<file path="config.mk">
export PLATFORM = ihp-sg13g2
export DESIGN_NAME = serial_tx_controller
export DESIGN_NICKNAME = d
export VERILOG_FILES = /design/src/rtl/serial_tx_pkg.sv /design/src/rtl/tx_bit_counter.sv /design/src/rtl/serial_tx_controller.sv
export SDC_FILE = /design/constraint.sdc
export NUM_CORES = 1
export LEC_CHECK = 0
export BUFFER_PORTS_ARGS = -buffer_cell sg13g2_buf_1
export CORE_AREA = 25 25 88 91
export CTS_BUF_LIST = sg13g2_buf_16
export CTS_CLUSTER_DIAMETER = 80
export DETAILED_ROUTE_END_ITERATION = 7
export DIE_AREA = 0 0 113 116
export GPL_TIMING_DRIVEN = 1
export PLACE_DENSITY_LB_ADDON = 0.12
export SLEW_MARGIN = 10
export SYNTH_ARGS = -nofsm -noshare
export SYNTH_HDL_FRONTEND = slang
export SYNTH_SLANG_ARGS = --single-unit
</file>
<file path="constraint.sdc">
create_clock -name Clk -period 2.9 [get_ports Clk]
set_input_delay 0.435 -clock Clk [delete_from_list [all_inputs] [get_ports Clk]]
set_output_delay 0.435 -clock Clk [all_outputs]
set_load 0.1 [all_outputs]
</file>
<file path="src/rtl/serial_tx_pkg.sv">
// Shared types and defaults for the serial transmitter frame controller.
// Holds the frame FSM state encoding and the default field widths.
package serial_tx_pkg;

  localparam int PORT_W_DEF = 2;
  localparam int CNT_W_DEF  = 4;

  typedef enum logic [2:0] {
    IDLE,
    GET_PORT,
    GET_CNT,
    SEND,
    DONE
  } state_t;

  function automatic int max_int(input int a, input int b);
    return (a > b) ? a : b;
  endfunction

endpackage

</file>
<file path="src/rtl/tx_bit_counter.sv">
// Loadable down-counter shared by the header field bit count and the payload count.
// Saturates at zero and flags the terminal (count==1) and empty (count==0) conditions.
module tx_bit_counter #(
  parameter int W = 4
) (
  input  logic         clk,
  input  logic         rst_n,
  input  logic         load,
  input  logic         dec,
  input  logic [W-1:0] load_val,
  output logic         tc,
  output logic         zero
);

  logic [W-1:0] count;

  // NOTE: sequential state uses non-blocking assignments so every flop samples pre-edge values.
  always_ff @(posedge clk or negedge rst_n) begin
    if (!rst_n) begin
      count <= '0;
    end else if (load) begin
      count <= load_val;
    end else if (dec && (count != '0)) begin
      count <= count - 1'b1;
    end
  end

  assign tc   = (count == W'(1));
  assign zero = (count == '0);

endmodule

</file>
<file path="src/rtl/serial_tx_controller.sv">
// Frame controller: after a detected start pattern, shifts in a port address and
// a payload length from J, then routes that many J bits onto the addressed lane.
module serial_tx_controller
  import serial_tx_pkg::*;
#(
  parameter int PORT_W = PORT_W_DEF,
  parameter int CNT_W  = CNT_W_DEF
) (
  input  logic                 Clk,
  input  logic                 Rst,
  input  logic                 J,
  input  logic                 Start,
  output logic                 DetClr,
  output logic [PORT_W-1:0]    Port,
  output logic [2**PORT_W-1:0] SerOut,
  output logic                 Valid,
  output logic                 Busy,
  output logic                 Done
);

  localparam int CTR_W = max_int(PORT_W, CNT_W);

  state_t             state, state_nxt;
  logic [CNT_W-1:0]   len;
  logic [CNT_W-1:0]   len_shift;
  logic               ctr_load, ctr_dec, ctr_tc, ctr_zero;
  logic [CTR_W-1:0]   ctr_val;

  // Length as it will stand after this edge's bit is shifted in.
  assign len_shift = CNT_W'({len, J});

  tx_bit_counter #(.W(CTR_W)) u_ctr (
    .clk      (Clk),
    .rst_n    (Rst),
    .load     (ctr_load),
    .dec      (ctr_dec),
    .load_val (ctr_val),
    .tc       (ctr_tc),
    .zero     (ctr_zero)
  );

  // NOTE: every signal written here gets a default first, so no latches are inferred.
  always_comb begin
    state_nxt = state;
    ctr_load  = 1'b0;
    ctr_dec   = 1'b0;
    ctr_val   = '0;
    SerOut    = '0;
    Valid     = 1'b0;
    Done      = 1'b0;
    Busy      = (state != IDLE);
    DetClr    = (state != IDLE);
    case (state)
      IDLE: begin
        if (Start) begin
          state_nxt = GET_PORT;
          ctr_load  = 1'b1;
          ctr_val   = CTR_W'(PORT_W - 1);
        end
      end
      GET_PORT: begin
        if (ctr_zero) begin
          state_nxt = GET_CNT;
          ctr_load  = 1'b1;
          ctr_val   = CTR_W'(CNT_W - 1);
        end else begin
          ctr_dec = 1'b1;
        end
      end
      GET_CNT: begin
        if (!ctr_zero) begin
          ctr_dec = 1'b1;
        end else if (len_shift != '0) begin
          state_nxt = SEND;
          ctr_load  = 1'b1;
          ctr_val   = CTR_W'(len_shift);
        end else begin
          state_nxt = DONE;
        end
      end
      SEND: begin
        Valid        = 1'b1;
        SerOut[Port] = J;
        ctr_dec      = 1'b1;
        if (ctr_tc) state_nxt = DONE;
      end
      DONE: begin
        Done      = 1'b1;
        state_nxt = IDLE;
      end
      default: state_nxt = IDLE;
    endcase
  end

  // NOTE: only control and field registers exist here, and all of them take the async reset.
  always_ff @(posedge Clk or negedge Rst) begin
    if (!Rst) begin
      state <= IDLE;
      Port  <= '0;
      len   <= '0;
    end else begin
      state <= state_nxt;
      if (state == GET_PORT) Port <= PORT_W'({Port, J});
      if (state == GET_CNT)  len  <= len_shift;
    end
  end

endmodule

</file>
# Yosys cells after proc, flatten, opt, wreduce, memory -nomap -nowiden
# Cells that the tools add are included.
# totals
reg_bits	12
input_bits	4
out_inout_bits	10
word_cells	52
# classes
add_sub_neg	1
n_lt_le_gt_ge	2
n_eq_ne	9
mux	25
bitwise	1
reduce_logical	10
# op_table
op	count
4-bit 2-to-1 mux	5
3-bit 2-to-1 mux	5
3-bit one-hot mux with 4 select lines	1
4-bit one-hot mux with 3 select lines	1
1-bit 2-to-1 mux	9
2-bit != test, second input constant	4
4-bit nonzero test	2
3-bit by 2-bit equality test with 1-bit output, second input constant	2
4-bit AND	1
4-bit by 1-bit equality test with 1-bit output, second input constant	1
4-bit zero test	1
4-bit AND reduction	1
4-bit by 1-bit subtractor with 4-bit output, second input constant	1
3-bit by 1-bit equality test with 1-bit output, second input constant	1
3-bit equality test, second input constant	1
3-bit zero test	1
2-bit by 3-bit less-than comparator with 1-bit output, second input constant	1
1-bit one-hot mux with 3 select lines	1
3-bit nonzero test	1
1-bit demux with 2-bit select	1
2-bit by 1-bit >= comparator with 1-bit output, second input constant	1
1-bit logical AND	2
2-bit 2-to-1 mux	1
1-bit one-hot mux with 2 select lines	1
2 further kinds	2

# Logic depth before layout (Yosys ltp)
# logic_depth
word_depth	6
depth_mapped	5
ltp_nobuf	4

# Cells and area by module
# From an unflattened synthesis, not the netlist that was laid out.
# hier_totals
hier_cells	92
hier_area_um2	1466.0
# modules_own_cells
module	n_inst	cells_each	area_each_um2	seq_area_each_um2
serial_tx_controller	1	64	1039.6	391.9
tx_bit_counter	1	28	426.3	196.0

# Worst setup path after synthesis
# OpenSTA, ideal clock, no wires.
# synth_path
kind	register to output
start	register state[1]
end	output SerOut[0]
arrival_ps	1869
required_time_ps	2465
path_slack_ps	596
path_stages_with_launch	5
path_buffers	0
path_cell_list	dfrbpq_1 nor2b_1 and2_1 nand2_1 nor3_1
# synth_between
elab_chain_len	2
# synth_lines
item	line_no	rtl
from (decl)	serial_tx_controller.sv:23	state_t state, state_nxt;
from (signal assigned)	serial_tx_controller.sv:102	state <= state_nxt;
3-bit by 2-bit equality test with 1-bit output	serial_tx_controller.sv:53	case (state)
4-bit 2-to-1 mux	serial_tx_controller.sv:53	
to (decl)	serial_tx_controller.sv:15	output logic [2**PORT_W-1:0] SerOut,
# Every way passes these cells.

# Final worst setup path
# layout_path
start	register state[1]
end	output SerOut[1]
# The elaborated chain is that of the path after synthesis.

==> metrics <==
Yosys reg bits 12; grt total ovfl 0; crit path time final 1.70 ns; Finished Cell Area 1550 um^2; DP Area 1420 um^2; post-synth design cell area 1320 um^2; clock latency on the worst-skew pair 0.12 ns; tap cells 0; antenna violations before repair 0; outcome finished clean; Clock Power Share 0.192; total vias in the final route 673; post-place setup slack 1.32 ns; routed wire length 2.55 mm; DR WL/cell 24.3 um; fillcell total 263; Initial Util 0.328; final RePlAce weighted congestion 0.496; Final HPWL DP 2.03 mm; cell-internal power 626 uW; cts bufs inserted 3; register area share after synthesis 0.447; Tot GR Track Use 0.0292; Power per Cell Area 663 nW/um^2; worst reg2reg path depth 4; sequential power share 0.385; YS warnings 1; top cells by area, synth dfrbpq_1 (45%), o21ai_1 (6.9%), mux2_1 (5.5%); R2R Path Start u_ctr.count[0]$_DFFE_PN0P_; HP Start state[2]$_DFFE_PN0P_; die area 13100 um^2; port bufs 13; # DRC 0; Worst R2R End u_ctr.count[2]$_DFFE_PN0P_; first-pass GRT wire length 4.20 mm; Comb pwr share 0.423; switching share of power 0.390; post_cts resized 0; Worst Path Arrival 1.26 ns; final worst-path cycle share 0.586; CP required 2.47 ns; area share of the largest cell type after synthesis 0.447; postcts setup bufs 0; flop2flop setup slack 1.76 ns; total negative slack 0 ns; Final Max Tran Viols 0; type of the worst setup path reg2out; GR Util Metal3 0.0493; num rows 17; Post-layout nets 111; Most used DFF post-synth dfrbpq_1; GRT Metal2 Usage 0.0693; syn_area_per_cell 14.9 um^2; Die Height 116 um; busiest grt layer Metal2; critical path peak fanout 8; count of mapped cells out of synthesis 88; Worst slew margin 0.829; Final Hold Viols 0; switching pwr 401 uW; share of cells above drive strength 1 0.0667; syn nets 92; Chip Width 113 um; fin util 0.387; Setup WS post-layout 1.20 ns; Critical Path Start state[1]$_DFFE_PN0P_; hold_buf cts 0; via/cell ratio 6.41; Tightest Pin Transition 0.428 ns; Leakage 0.161 uW; skew final 0.000232 ns; clk slew on worst S/H paths 0.02 ns; n_diodes 0; max-fanout violation count 0; largest net degree at the start of global routing 9; RSZ-0062 raised after global routing false; Max VDD drop 2.74 mV; FF+latch area 588 um^2; Antenna Nets Post-Route 0; Min-Delay Path Class reg2reg; CTS H-Tree Depth 1; Achievable Freq 0.589 GHz; clock root cell buf_16; Clock Tree Buf Depth 2; CP Capture Point SerOut[1]; Crit. End Element primary output; Metal4 GRT Util 0; TritonCTS clock tree done; Worst setup SP type register; Synth area leader dfrbpq_1; maxcap violations 0; DRT Pass-1 Iters 4; vias in the first global route 701; Multi-input gate area 677 um^2; Sink Count 12; num ports 14; Cell variety after synth 21; initial DRC count 23; final setup fails 0; core area 4010 um^2; P&R area growth vs syn 17.9%
[cell families (layout without fill, tap and decap cells)]
family                 count (synthesis)  after routing  share of synthesized area
multiplexers                           4              4                     0.0552
buffers and inverters                  8             25                     0.0386
AO/OA/AOI/OAI                         22             22                      0.163
flip-flops                            12             12                      0.447
AND/OR/NAND/NOR                       42             42                      0.297
[critical path, cell delays in order (launching register included)]
cell and delay [ns]:
dfrbpq_1 0.24, nor2b_1 0.15, and2_1 0.12, nand2_1 0.12, nor3_1 0.13, buf_1 0.38
[state kept, by name, summed over array words and instances (netlist names)]
register / flops
u_ctr.count: 4
len: 3
state: 3
Port: 2
[final cells by class]
type,count,share of cell area
multi-input cells,68,0.436
clock buffers,3,0.0877
flip-flops and latches,12,0.379
inverters,5,0.0175
repair buffers,17,0.0795
[power groups by stage]
stage	Sequential [uW]	Clock [uW]	Combinational [uW]
after global placement	397	0	438
after global routing	409	208	474
after CTS	397	200	439
final	396	197	434
after floorplan	428	0	322
after detailed placement	397	0	437
[worst min-delay path by stage]
stage / end / slack [ns] / cells past startpoint
floorplan: len[2]$_DFFE_PN0P_ / 0.31 / 1
global placement: state[2]$_DFFE_PN0P_ / 0.31 / 2
detailed placement: state[2]$_DFFE_PN0P_ / 0.32 / 2
CTS: state[2]$_DFFE_PN0P_ / 0.33 / 2
global route: len[2]$_DFFE_PN0P_ / 0.35 / 1
finish: state[2]$_DFFE_PN0P_ / 0.32 / 2
[Yosys cell counts (2+ instances only)]
master	n
inv_1	5
dfrbpq_1	12
nor4_1	3
or2_1	2
o21ai_1	10
nand3_1	2
nand2b_1	2
and2_1	4
nand2_1	4
buf_1	2
nor2b_1	7
nor2_1	6
a21oi_1	5
mux2_1	4
a22oi_1	6
nor3_1	8
or2_2	2
[through the flow]
stage / total power (uW) / std cells / hold WS [ns]
after global placement: 834 / 102 / 0.311
final: 1030 / 105 / 0.319
after floorplan: 750 / 88 / 0.307
after global routing: 1090 / 105 / 0.350
after detailed placement: 834 / 102 / 0.321
after CTS: 1040 / 105 / 0.327
[cells in the final DEF, fill, tap and decap left out, drive strengths merged]
| cell type | instances |
|---|---|
| buf | 20 |
| dfrbpq | 12 |
| o21ai | 10 |
| nor3 | 8 |
| nor2b | 7 |
| nor2 | 6 |
| a22oi | 6 |
| inv | 5 |
| a21oi | 5 |
| and2 | 4 |
| nand2 | 4 |
| mux2 | 4 |
| nor4 | 4 |
| or2 | 4 |
| nand2b | 2 |
| nand3 | 2 |
| or3 | 1 |
| a21o | 1 |
[per-layer routing]
metal / wire, um / part of all wire
Metal2: 1310 / 0.51
Metal3: 1190 / 0.47
Metal4: 52 / 0.020
Metal5: 0 / 0
(Power assumes the default switching activity.)
